$ cat config.mk
export PLATFORM = asap7
export DESIGN_NAME = mips_cpu_regfile_mp
export DESIGN_NICKNAME = d
export VERILOG_FILES = /design/src/rtl/mips_cpu_regfile_pkg.sv /design/src/rtl/mips_cpu_regfile_rdport.sv /design/src/rtl/mips_cpu_regfile_mp.sv
export SDC_FILE = /design/constraint.sdc
export NUM_CORES = 2
export LEC_CHECK = 0
export BUFFER_PORTS_ARGS = -buffer_cell BUFx2_ASAP7_75t_R
export CAP_MARGIN = 20
export CORE_MARGIN = 2
export CORE_UTILIZATION = 55
export CORNER = TC
export CTS_BUF_LIST = BUFx4_ASAP7_75t_R BUFx8_ASAP7_75t_R BUFx16f_ASAP7_75t_R
export DETAILED_ROUTE_END_ITERATION = 7
export PLACE_DENSITY = 0.77
export SETUP_SLACK_MARGIN = 10.0
export SLEW_MARGIN = 20
export SYNTH_ARGS = -nofsm -noshare
export SYNTH_HDL_FRONTEND = slang
export SYNTH_SLANG_ARGS = --single-unit
$ cat constraint.sdc
# times in ps, capacitances in fF
create_clock -name clk -period 430 [get_ports clk]
set_input_delay 86 -clock clk [delete_from_list [all_inputs] [get_ports clk]]
set_output_delay 86 -clock clk [all_outputs]
set_load 1 [all_outputs]
$ cat src/rtl/mips_cpu_regfile_pkg.sv
// Shared constants and types for the MIPS general-purpose register file.
package mips_cpu_regfile_pkg;

    // Architectural register numbers with a fixed role
    localparam int REG_ZERO = 0;
    localparam int REG_V0   = 2;
    localparam int REG_RA   = 31;

    // Native MIPS word width
    localparam int DEFAULT_DATA_W = 32;

    // Architectural 5-bit register specifier
    typedef logic [4:0] reg_addr_t;

endpackage

$ cat src/rtl/mips_cpu_regfile_rdport.sv
// One combinational read port of the register file.
// Handles the hard-wired zero register, optional same-cycle write forwarding
// and the pending-load flag for the addressed register.
module mips_cpu_regfile_rdport
    import mips_cpu_regfile_pkg::*;
#(
    parameter int DATA_W = DEFAULT_DATA_W,
    parameter int ADDR_W = 5,
    parameter int BYPASS = 1
) (
    input  logic [ADDR_W-1:0]      addr,
    input  logic [DATA_W-1:0]      regs [2**ADDR_W],
    input  logic [2**ADDR_W-1:0]   busy,
    input  logic                   wr0_en,
    input  logic [ADDR_W-1:0]      wr0_addr,
    input  logic [DATA_W-1:0]      wr0_data,
    input  logic                   wr1_en,
    input  logic [ADDR_W-1:0]      wr1_addr,
    input  logic [DATA_W-1:0]      wr1_data,
    output logic [DATA_W-1:0]      data,
    output logic                   pending
);

    logic is_zero;
    logic hit0;
    logic hit1;

    assign is_zero = (addr == ADDR_W'(REG_ZERO));
    assign hit0    = wr0_en && (wr0_addr == addr);
    assign hit1    = wr1_en && (wr1_addr == addr);

    // Select stored value, forwarded write data (load port has priority), or zero
    always_comb begin
        data    = regs[addr];
        pending = busy[addr];
        if (BYPASS != 0) begin
            if (hit0) begin
                data = wr0_data;
            end
            if (hit1) begin
                // The returning load both supplies the data and retires the pending flag
                data    = wr1_data;
                pending = 1'b0;
            end
        end
        if (is_zero) begin
            data    = '0;
            pending = 1'b0;
        end
    end

endmodule

$ cat src/rtl/mips_cpu_regfile_mp.sv
// Multi-port MIPS GPR file with HI/LO and a busy scoreboard for outstanding loads.
// Two write ports (wr0 = ALU writeback, wr1 = load writeback), NUM_RD
// combinational read ports, plus a dedicated observation port for $v0.
module mips_cpu_regfile_mp
    import mips_cpu_regfile_pkg::*;
#(
    parameter int DATA_W = DEFAULT_DATA_W,
    parameter int ADDR_W = 5,
    parameter int NUM_RD = 2,
    parameter int BYPASS = 1
) (
    input  logic                       clk,
    input  logic                       reset,
    input  logic                       wr0_en,
    input  logic [ADDR_W-1:0]          wr0_addr,
    input  logic [DATA_W-1:0]          wr0_data,
    input  logic                       wr1_en,
    input  logic [ADDR_W-1:0]          wr1_addr,
    input  logic [DATA_W-1:0]          wr1_data,
    input  logic                       busy_set_en,
    input  logic [ADDR_W-1:0]          busy_set_addr,
    input  logic [NUM_RD*ADDR_W-1:0]   rd_addr,
    output logic [NUM_RD*DATA_W-1:0]   rd_data,
    output logic [NUM_RD-1:0]          rd_busy,
    input  logic                       hilo_we,
    input  logic [DATA_W-1:0]          hi_in,
    input  logic [DATA_W-1:0]          lo_in,
    output logic [DATA_W-1:0]          hi_out,
    output logic [DATA_W-1:0]          lo_out,
    output logic [DATA_W-1:0]          register_v0
);

    localparam int                DEPTH   = 2**ADDR_W;
    localparam logic [ADDR_W-1:0] ZERO_A  = ADDR_W'(REG_ZERO);
    localparam logic [ADDR_W-1:0] V0_A    = ADDR_W'(REG_V0);

    logic [DATA_W-1:0] regs [DEPTH];
    logic [DEPTH-1:0]  busy;
    logic [DATA_W-1:0] hi;
    logic [DATA_W-1:0] lo;
    logic              v0_pending;

    logic wr0_ok;
    logic wr1_ok;
    logic set_ok;

    // Writes and busy sets aimed at $zero are discarded
    assign wr0_ok = wr0_en      && (wr0_addr      != ZERO_A);
    assign wr1_ok = wr1_en      && (wr1_addr      != ZERO_A);
    assign set_ok = busy_set_en && (busy_set_addr != ZERO_A);

    // GPR storage; wr1 is issued last so it wins a same-address collision
    always_ff @(posedge clk) begin
        if (reset) begin
            for (int i = 0; i < DEPTH; i++) begin
                regs[i] <= '0;
            end
        end else begin
            if (wr0_ok) begin
                regs[wr0_addr] <= wr0_data;
            end
            if (wr1_ok) begin
                regs[wr1_addr] <= wr1_data;
            end
        end
    end

    // Load scoreboard; a fresh issue outranks a completing load to the same register
    always_ff @(posedge clk) begin
        if (reset) begin
            busy <= '0;
        end else begin
            if (wr1_ok) begin
                busy[wr1_addr] <= 1'b0;
            end
            if (set_ok) begin
                busy[busy_set_addr] <= 1'b1;
            end
        end
    end

    // HI/LO pair updated together by multiply/divide results
    always_ff @(posedge clk) begin
        if (reset) begin
            hi <= '0;
            lo <= '0;
        end else if (hilo_we) begin
            hi <= hi_in;
            lo <= lo_in;
        end
    end

    assign hi_out = hi;
    assign lo_out = lo;

    // One read port per packed address slot
    for (genvar g = 0; g < NUM_RD; g++) begin : g_rd
        mips_cpu_regfile_rdport #(
            .DATA_W (DATA_W),
            .ADDR_W (ADDR_W),
            .BYPASS (BYPASS)
        ) u_port (
            .addr     (rd_addr[g*ADDR_W +: ADDR_W]),
            .regs     (regs),
            .busy     (busy),
            .wr0_en   (wr0_en),
            .wr0_addr (wr0_addr),
            .wr0_data (wr0_data),
            .wr1_en   (wr1_en),
            .wr1_addr (wr1_addr),
            .wr1_data (wr1_data),
            .data     (rd_data[g*DATA_W +: DATA_W]),
            .pending  (rd_busy[g])
        );
    end

    // $v0 observation port behaves exactly like a read port fixed on register 2
    mips_cpu_regfile_rdport #(
        .DATA_W (DATA_W),
        .ADDR_W (ADDR_W),
        .BYPASS (BYPASS)
    ) u_v0 (
        .addr     (V0_A),
        .regs     (regs),
        .busy     (busy),
        .wr0_en   (wr0_en),
        .wr0_addr (wr0_addr),
        .wr0_data (wr0_data),
        .wr1_en   (wr1_en),
        .wr1_addr (wr1_addr),
        .wr1_data (wr1_data),
        .data     (register_v0),
        .pending  (v0_pending)
    );

    // The $v0 pending flag has no consumer; fold it away without a dangling net
    logic unused_ok;
    assign unused_ok = &{1'b0, v0_pending};

endmodule

$ cat asap7_excerpts/config.mk
# From asap7/config.mk (excerpt)
# A value set with ?= is a default, which the design's own settings replace.
export DONT_USE_CELLS          = *x1p*_ASAP7* *xp*_ASAP7*
export DONT_USE_CELLS          += SDF* ICG*
export PLACE_DENSITY ?= 0.60
export MIN_ROUTING_LAYER       ?= M2
export MIN_CLK_ROUTING_LAYER   ?= M4
export MAX_ROUTING_LAYER       ?= M7
$ cat asap7_excerpts/tech.lef
# From asap7/lef/asap7_tech_1x_201209.lef (excerpt)
LAYER M1
  TYPE ROUTING ;
  DIRECTION VERTICAL ;
  PITCH 0.036 ;
  WIDTH 0.018 ;
END M1
LAYER M2
  TYPE ROUTING ;
  DIRECTION HORIZONTAL ;
  WIDTH 0.018 ;
  PITCH 0.045 0.036 ;
END M2
LAYER M3
  TYPE ROUTING ;
  DIRECTION VERTICAL ;
  PITCH 0.036 ;
  WIDTH 0.018 ;
END M3
LAYER M4
  TYPE ROUTING ;
  DIRECTION HORIZONTAL ;
  PITCH 0.048 ;
  WIDTH 0.024 ;
END M4
LAYER M5
  TYPE ROUTING ;
  DIRECTION VERTICAL ;
  PITCH 0.048 ;
  WIDTH 0.024 ;
END M5
LAYER M6
  TYPE ROUTING ;
  DIRECTION HORIZONTAL ;
  PITCH 0.064 ;
  WIDTH 0.032 ;
END M6
LAYER M7
  TYPE ROUTING ;
  DIRECTION VERTICAL ;
  PITCH 0.064 ;
  WIDTH 0.032 ;
  TYPE ROUTING ;
  DIRECTION VERTICAL ;
END M7
# From asap7/lef/asap7sc7p5t_28_R_1x_220121a.lef (excerpt)
SITE asap7sc7p5t
  CLASS CORE ;
  SIZE 0.054 BY 0.270 ;
END asap7sc7p5t
$ cat asap7_excerpts/setRC.tcl
# From asap7/setRC.tcl (excerpt)
# kohm/um and fF/um, for estimates until the routed wires are extracted.
set_layer_rc -layer M2 -resistance 4.62311E-02 -capacitance 1.84542E-01
set_layer_rc -layer M3 -resistance 3.63251E-02 -capacitance 1.53955E-01
set_layer_rc -layer M4 -resistance 2.03083E-02 -capacitance 1.89434E-01
set_layer_rc -layer M5 -resistance 1.93005E-02 -capacitance 1.71593E-01
set_layer_rc -layer M6 -resistance 1.18619E-02 -capacitance 1.76146E-01
set_layer_rc -layer M7 -resistance 1.25311E-02 -capacitance 1.47030E-01
set_wire_rc -signal -resistance 3.23151E-02 -capacitance 1.73323E-01
set_wire_rc -clock -resistance 5.13971E-02 -capacitance 1.44549E-01
$ cat asap7_excerpts/cells.lib
/* An excerpt, not the whole library; the values are those that the flow read. Cells: for some kinds
   of gate, the type with the most total area after synthesis. Some cells of the worst setup path
   after layout are included. Some of that path's arcs have their delay table, with only the index
   points near the path's slews and loads. Of an arc's conditions, only those that set its delay on
   the path are kept. Further tables are examples, with their first few index points only. All files
   have the units and conditions of the first. Everything else is left out. */
/* asap7/lib/NLDM/asap7sc7p5t_AO_RVT_TT_nldm_211120.lib.gz */
library (asap7sc7p5t_AO_RVT_TT_nldm_211120) {
  delay_model : table_lookup;
  capacitive_load_unit (1,ff);
  leakage_power_unit : "1pW";
  time_unit : "1ps";
  voltage_unit : "1V";
  input_threshold_pct_fall : 50;
  input_threshold_pct_rise : 50;
  nom_temperature : 25;
  nom_voltage : 0.7;
  output_threshold_pct_fall : 50;
  output_threshold_pct_rise : 50;
  slew_lower_threshold_pct_fall : 10;
  slew_lower_threshold_pct_rise : 10;
  slew_upper_threshold_pct_fall : 90;
  slew_upper_threshold_pct_rise : 90;
  operating_conditions (PVT_0P7V_25C) {
    process : 1;
    temperature : 25;
    voltage : 0.7;
  }
  lu_table_template (delay_template_7x7_x1) {
    variable_1 : input_net_transition;
    variable_2 : total_output_net_capacitance;
  }
  cell (AO221x1_ASAP7_75t_R) {
    area : 0.1458;
    pin (Y) {
      direction : output;
      function : "(A1 * A2) + (B1 * B2) + (C)";
      timing () {
        related_pin : "A2";
        timing_sense : positive_unate;
        timing_type : combinational;
        when : "(A1 * B1 * !B2 * !C)";
        cell_fall (delay_template_7x7_x1) {
          index_1 ("5, 10, 20, 40");
          index_2 ("1.44, 2.88");
          values ( \
            "33.0056, 38.9583", \
            "34.3262, 40.2662", \
            "36.5586, 42.5101", \
            "40.4554, 46.4079" \
          );
        }
      }
    }
    pin (A1) {
      direction : input;
      capacitance : 0.47191;
    }
    pin (A2) {
      direction : input;
      capacitance : 0.437606;
    }
    pin (B1) {
      direction : input;
      capacitance : 0.517836;
    }
    pin (B2) {
      direction : input;
      capacitance : 0.484954;
    }
    pin (C) {
      direction : input;
      capacitance : 0.481658;
    }
  }
}
/* asap7/lib/NLDM/asap7sc7p5t_INVBUF_RVT_TT_nldm_220122.lib.gz */
library (asap7sc7p5t_INVBUF_RVT_TT_nldm_211120) {
  lu_table_template (delay_template_7x7_x1) {
    variable_1 : input_net_transition;
    variable_2 : total_output_net_capacitance;
  }
  cell (BUFx12f_ASAP7_75t_R) {
    area : 0.26244;
    pin (Y) {
      direction : output;
      function : "A";
      timing () {
        related_pin : "A";
        timing_sense : positive_unate;
        timing_type : combinational;
        cell_fall (delay_template_7x7_x1) {
          index_1 ("5, 10, 20, 40, 80, 160");
          index_2 ("5.76, 11.52, 23.04");
          values ( \
            "16.2531, 18.6136, 22.5512", \
            "18.1214, 20.4883, 24.4453", \
            "21.6225, 23.9807, 27.9103", \
            "27.5888, 30.0249, 34.0631", \
            "35.7581, 38.3931, 42.6129", \
            "46.9161, 49.8208, 54.4359" \
          );
        }
      }
    }
    pin (A) {
      direction : input;
      capacitance : 2.34288;
    }
  }
}
/* asap7/lib/NLDM/asap7sc7p5t_OA_RVT_TT_nldm_211120.lib.gz */
library (asap7sc7p5t_OA_RVT_TT_nldm_211120) {
  lu_table_template (delay_template_7x7_x1) {
    variable_1 : input_net_transition;
    variable_2 : total_output_net_capacitance;
  }
  power_lut_template (power_template_7x7_x1) {
    variable_1 : input_transition_time;
    variable_2 : total_output_net_capacitance;
  }
  cell (OA211x2_ASAP7_75t_R) {
    area : 0.11664;
    leakage_power () {
      value : 158.446;
    }
    pin (Y) {
      direction : output;
      function : "(A1 * B * C) + (A2 * B * C)";
      timing () {
        related_pin : "C";
        timing_sense : positive_unate;
        timing_type : combinational;
        when : "(A1 * A2 * B)";
        cell_fall (delay_template_7x7_x1) {
          index_1 ("5, 10");
          index_2 ("1.44, 2.88");
          values ( \
            "37.0058, 41.0607", \
            "38.6479, 42.7264" \
          );
        }
      }
      internal_power () {
        related_pin : "C";
        when : "(!A1 * A2 * B)";
        rise_power (power_template_7x7_x1) {
          index_1 ("5, 10, 20");
          index_2 ("1.44, 2.88, 5.76");
          values ( \
            "0.182451, 0.188444, 0.196101", \
            "0.18054, 0.186668, 0.194851", \
            "0.179179, 0.184837, 0.192528" \
          );
        }
      }
    }
    pin (A1) {
      direction : input;
      capacitance : 0.488092;
    }
    pin (A2) {
      direction : input;
      capacitance : 0.516908;
    }
    pin (B) {
      direction : input;
      capacitance : 0.393812;
    }
    pin (C) {
      direction : input;
      capacitance : 0.404454;
    }
  }
  cell (OA21x2_ASAP7_75t_R) {
    area : 0.10206;
    pin (Y) {
      direction : output;
      function : "(A1 * B) + (A2 * B)";
      timing () {
        related_pin : "A1";
        timing_sense : positive_unate;
        timing_type : combinational;
        cell_fall (delay_template_7x7_x1) {
          index_1 ("10, 20, 40");
          index_2 ("1.44, 2.88, 5.76");
          values ( \
            "25.1168, 28.5936, 34.3381", \
            "27.6404, 31.1131, 36.8611", \
            "32.2388, 35.7356, 41.5246" \
          );
        }
      }
    }
    pin (A1) {
      direction : input;
      capacitance : 0.554684;
    }
    pin (A2) {
      direction : input;
      capacitance : 0.584891;
    }
    pin (B) {
      direction : input;
      capacitance : 0.572654;
    }
  }
}
/* asap7/lib/NLDM/asap7sc7p5t_SEQ_RVT_TT_nldm_220123.lib */
library (asap7sc7p5t_SEQ_RVT_TT_nldm_220123) {
  power_lut_template (passive_power_template_7x1) {
    variable_1 : input_transition_time;
  }
  cell (DFFHQNx1_ASAP7_75t_R) {
    area : 0.2916;
    leakage_power () {
      value : 229.737;
    }
    pin (QN) {
      direction : output;
      function : "IQN";
    }
    pin (CLK) {
      direction : input;
      capacitance : 0.474736;
      internal_power () {
        when : "(!D * !QN)";
        fall_power (passive_power_template_7x1) {
          index_1 ("5, 10, 20");
          values ( \
            "0.573837, 0.570405, 0.564506" \
          );
        }
      }
    }
    pin (D) {
      direction : input;
      capacitance : 0.558822;
    }
    ff (IQN,IQNN) {
      clocked_on : "CLK";
      next_state : "!D";
    }
  }
}
/* asap7/lib/NLDM/asap7sc7p5t_SIMPLE_RVT_TT_nldm_211120.lib.gz */
library (asap7sc7p5t_SIMPLE_RVT_TT_nldm_211120) {
  cell (NAND2x1_ASAP7_75t_R) {
    area : 0.08748;
    leakage_power () {
      value : 91.2355;
    }
    pin (Y) {
      direction : output;
      function : "(!A) + (!B)";
    }
    pin (A) {
      direction : input;
      capacitance : 0.990183;
    }
    pin (B) {
      direction : input;
      capacitance : 0.990331;
    }
  }
}
Use of the excerpt's cells after synthesis
- cells by type (cell type ; count ; area (µm²)):
    DFFHQNx1 ; 1087 ; 316.969
    OA211x2 ; 2403 ; 280.286
    NAND2x1 ; 1788 ; 156.414
    OA21x2 ; 296 ; 30.210
    AO221x1 ; 149 ; 21.724
    BUFx12f ; 7 ; 1.837
    other types (37) ; 4416 ; 352.165
    total ; 10146 ; 1159.606

Slew, load and delay along the final worst setup path
With extracted wires. A load is pins plus wire; the timer also models wire resistance, so a delay can differ from the table's value at that load.
- kind: input port to output port
- arrival at the input port: 86.0 ps
- arcs (cell type ; timing arc ; edges ; wire delay to the input (ps) ; input slew (ps) ; output load (fF) ; arc delay (ps)):
    BUFx12f ; A->Y ; fall->fall ; 0.4 ; 1.2 ; 19.85 ; 14.6
    BUFx12f ; A->Y ; fall->fall ; 19.5 ; 63.4 ; 16.63 ; 35.3
    BUFx12f ; A->Y ; fall->fall ; 1.6 ; 19.7 ; 8.60 ; 21.7
    BUFx4f ; A->Y ; fall->fall ; 0.6 ; 11.9 ; 1.89 ; 19.0
    OA211x2 ; C->Y ; fall->fall ; 0.2 ; 7.8 ; 0.70 ; 35.9
    OA21x2 ; A1->Y ; fall->fall ; 0.1 ; 12.9 ; 1.26 ; 25.4
    OA33x2 ; A3->Y ; fall->fall ; 0.2 ; 10.7 ; 1.10 ; 39.9
    AO221x1 ; A2->Y ; fall->fall ; 0.2 ; 15.4 ; 2.11 ; 38.2
    AO32x1 ; B2->Y ; fall->fall ; 0.4 ; 22.2 ; 4.70 ; 48.9
    BUFx3 ; A->Y ; fall->fall ; 1.3 ; 40.6 ; 1.61 ; 28.6
- arrival: 417.9 ps
- data required time: 344.0 ps
- slack: -73.9 ps

==> results_dict.tcl <==
set metrics [dict create \
    avgViaCountPerCell 10.39 \
    cts_tree "done" \
    syn_to_final_growth_pct 11.15 \
    track_usage 0.2135 \
    yosysWarnings 1 \
    maxCapViolCount 0 \
    critPathMaxFanout 5 \
    power_density_nw_per_um2 5830 \
    synth_ff_type "DFFHQNx1" \
    drive_above_1_share 0.4548 \
    place_congestion 0.7112 \
    use_m3 0.3999 \
    rsz0062_at_grt "yes" \
    ir_drop_uv 3567 \
    maxSlewViolCount 0 \
    grt_max_degree 232 \
    hpwl_um 31600 \
    yosys.cell_types.count 43 \
    min_period_ps 503.9 \
    setup_viol_count_final 97 \
    initial_core_util 0.5543 \
    io_buffers 320 \
    io_pins 321 \
    htree_levels 3 \
    grt_pass1_wl_um 63320 \
    syn-cell-area_um2 1160 \
    rows 169 \
    cts-buffers-inserted 67 \
    vias 113000 \
    tightestPinTransition_ps 281.5 \
    core_area_um2 2092 \
    fillers 10040 \
    worstSetupPathType "in2out" \
    tns_ps -3873 \
    netlist_instances 10150 \
    synth_fp_nets 10310 \
    die_h_um 49.92 \
    first_global_vias 92560 \
    drtIter0Drc 4488 \
    synth_area_per_cell_um2 0.1143 \
    cp_data_required_time_ps 344 \
    fin_area_um2 1289 \
    critPathLaunchType "input pin" \
    ant_nets 0 \
    grt.busiest_layer "M2" \
    grt_use_m4 0.1465 \
    seq_area_frac_synth 0.2733 \
    root_buffer "BUFx16f" \
    path_clk_slew_ps 17 \
    hp-class "in2reg" \
    placed_cell_area_um2 1197 \
    drt-pass1-iter-count 8 \
    hold_viol 0 \
    fin_worst_skew_ps 0 \
    fin_ws_ps -73.89 \
    clock_latency_ps 97 \
    failed_checks "setup timing" \
    multi_input_area_um2 691.9 \
    synthArstFlopShare 0 \
    gr-usage-m2 0.4121 \
    dp_cells 10490 \
    finalNetCount 10560 \
    stdcell_count 10880 \
    finalCritPeriodShare 1.172 \
    n_antenna_cell 0 \
    cts_sinks 1087 \
    end_kind "output pin" \
    status "finished, violations left" \
    leakagePower_nw 1337 \
    fin_total_pwr_mw 7.514 \
    fmax_ghz 1.985 \
    slew_headroom 0.1203 \
    drt-total-wl_um 47420 \
    arrival_ps 418 \
    drcViolationCount 0 \
    regArea_um2 317.0 \
    synth-seq-cells 1087 \
    fp.dieArea_um2 2492 \
    cts.path.max_buffers 3 \
    holdWs_ps 24.39 \
    grt-ovfl-total 0 \
    postLayoutCoreUtil 0.6162 \
    dpl_worst_slack_ps -88.61 \
    die_x_um 49.92 \
    detail_route.wl_per_cell_um 4.359 \
]
[kinds of logic (layout without fill, tap and decap cells)]
group,after synthesis,in the layout,share of synthesized area
buffers and inverters,2606,2912,0.1344
xor gates and xnor gates,15,15,0.002087
and+or+nand+nor,2769,2771,0.2106
AOI/OAI and AO/OA,3669,3669,0.3795
DFF,1087,1087,0.2733
[per-layer routing]
layer	routed length (µm)	vias to the layer above	share of wire
M1	-	36010	-
M2	10880	57550	0.23
M3	20540	15820	0.43
M4	11810	3187	0.25
M5	3758	407	0.079
M6	403	20	0.0085
M7	14	-	0.00030
[report_power, final]
part           total [mW]  internal [mW]  switching (mW)
clock                2.61           1.39            1.21
sequential           3.15           3.10          0.0531
combinational        1.76          0.816           0.941
total                7.51           5.31            2.21
[timing repair]
action                                  CTS  global route
pin swaps                               314           148
hold buffers                              0             0
resized for setup                       589           133
cloned                                   55            18
setup buffers                           154            44
endpoints found under the setup margin   98            98
[synthesized netlist by cell type (38+ instances only)]
cell	n	area [µm²]
AND3x1	172	15.05
BUFx2	1060	77.27
AOI211x1	154	26.94
NAND2x1	1788	156.4
AND4x1	38	3.878
OA211x2	2403	280.3
BUFx3	145	12.68
OR3x1	258	22.57
DFFHQNx1	1087	317.0
OR2x2	66	5.774
AO21x1	354	30.97
NOR2x1	180	15.75
OAI21x1	51	5.949
AND2x2	211	18.46
INVx1	1352	59.14
OA221x2	39	9.098
AO221x1	149	21.72
OA21x2	296	30.21
[path summary, 6_finish.rpt]
path | start | end | slack [ps] | depth (start not counted)
worst max-delay path | rd_addr[5] | rd_data[45] | -74 | 10
worst max register to register | regs[24] | regs[24] | 239 | 5
worst min register to register | busy[20] | busy[20] | 69 | 2
worst min-delay path | reset | regs[985] | 24 | 2
[cell usage in the layout, fill, tap and decap left out, drive strengths merged, types with 21 or more instances in the layout]
cell / synthesis / final
AND2: 214 / 216
AND3: 172 / 172
AND4: 38 / 38
AO21: 354 / 354
AO22: 21 / 21
AO221: 149 / 149
AO222: 34 / 34
AO32: 34 / 34
AOI21: 21 / 21
AOI211: 154 / 154
AOI22: 22 / 22
AOI221: 23 / 23
BUF: 1248 / 1533
DFFHQN: 1087 / 1087
INV: 1358 / 1376
NAND2: 1788 / 1788
NOR2: 180 / 180
OA21: 296 / 296
OA211: 2403 / 2403
OA221: 39 / 39
OAI21: 51 / 51
OR2: 66 / 66
OR3: 258 / 258
OR4: 31 / 31
[final cells by class]
cell class              count  share of cell area
multi-input cells        6455              0.5368
flip-flops and latches   1087              0.2459
repair buffers           1432              0.1375
inverters                1358             0.04685
clock buffers             101             0.02180
well taps                 423            0.009569
clock inverters            20            0.001482
repair inverters            1           0.0001131
[worst max-delay path: stages]
cell	delay (ps)
BUFx12f	15
BUFx12f	35
BUFx12f	22
BUFx4f	19
OA211x2	36
OA21x2	25
OA33x2	40
AO221x1	38
AO32x1	49
BUFx3	29
[state kept, by name, indices dropped and copies added (netlist names)]
name and count:
hi_out 32, busy 31, lo_out 32, regs 992
No activity file was read; power rests on OpenSTA's default activity.
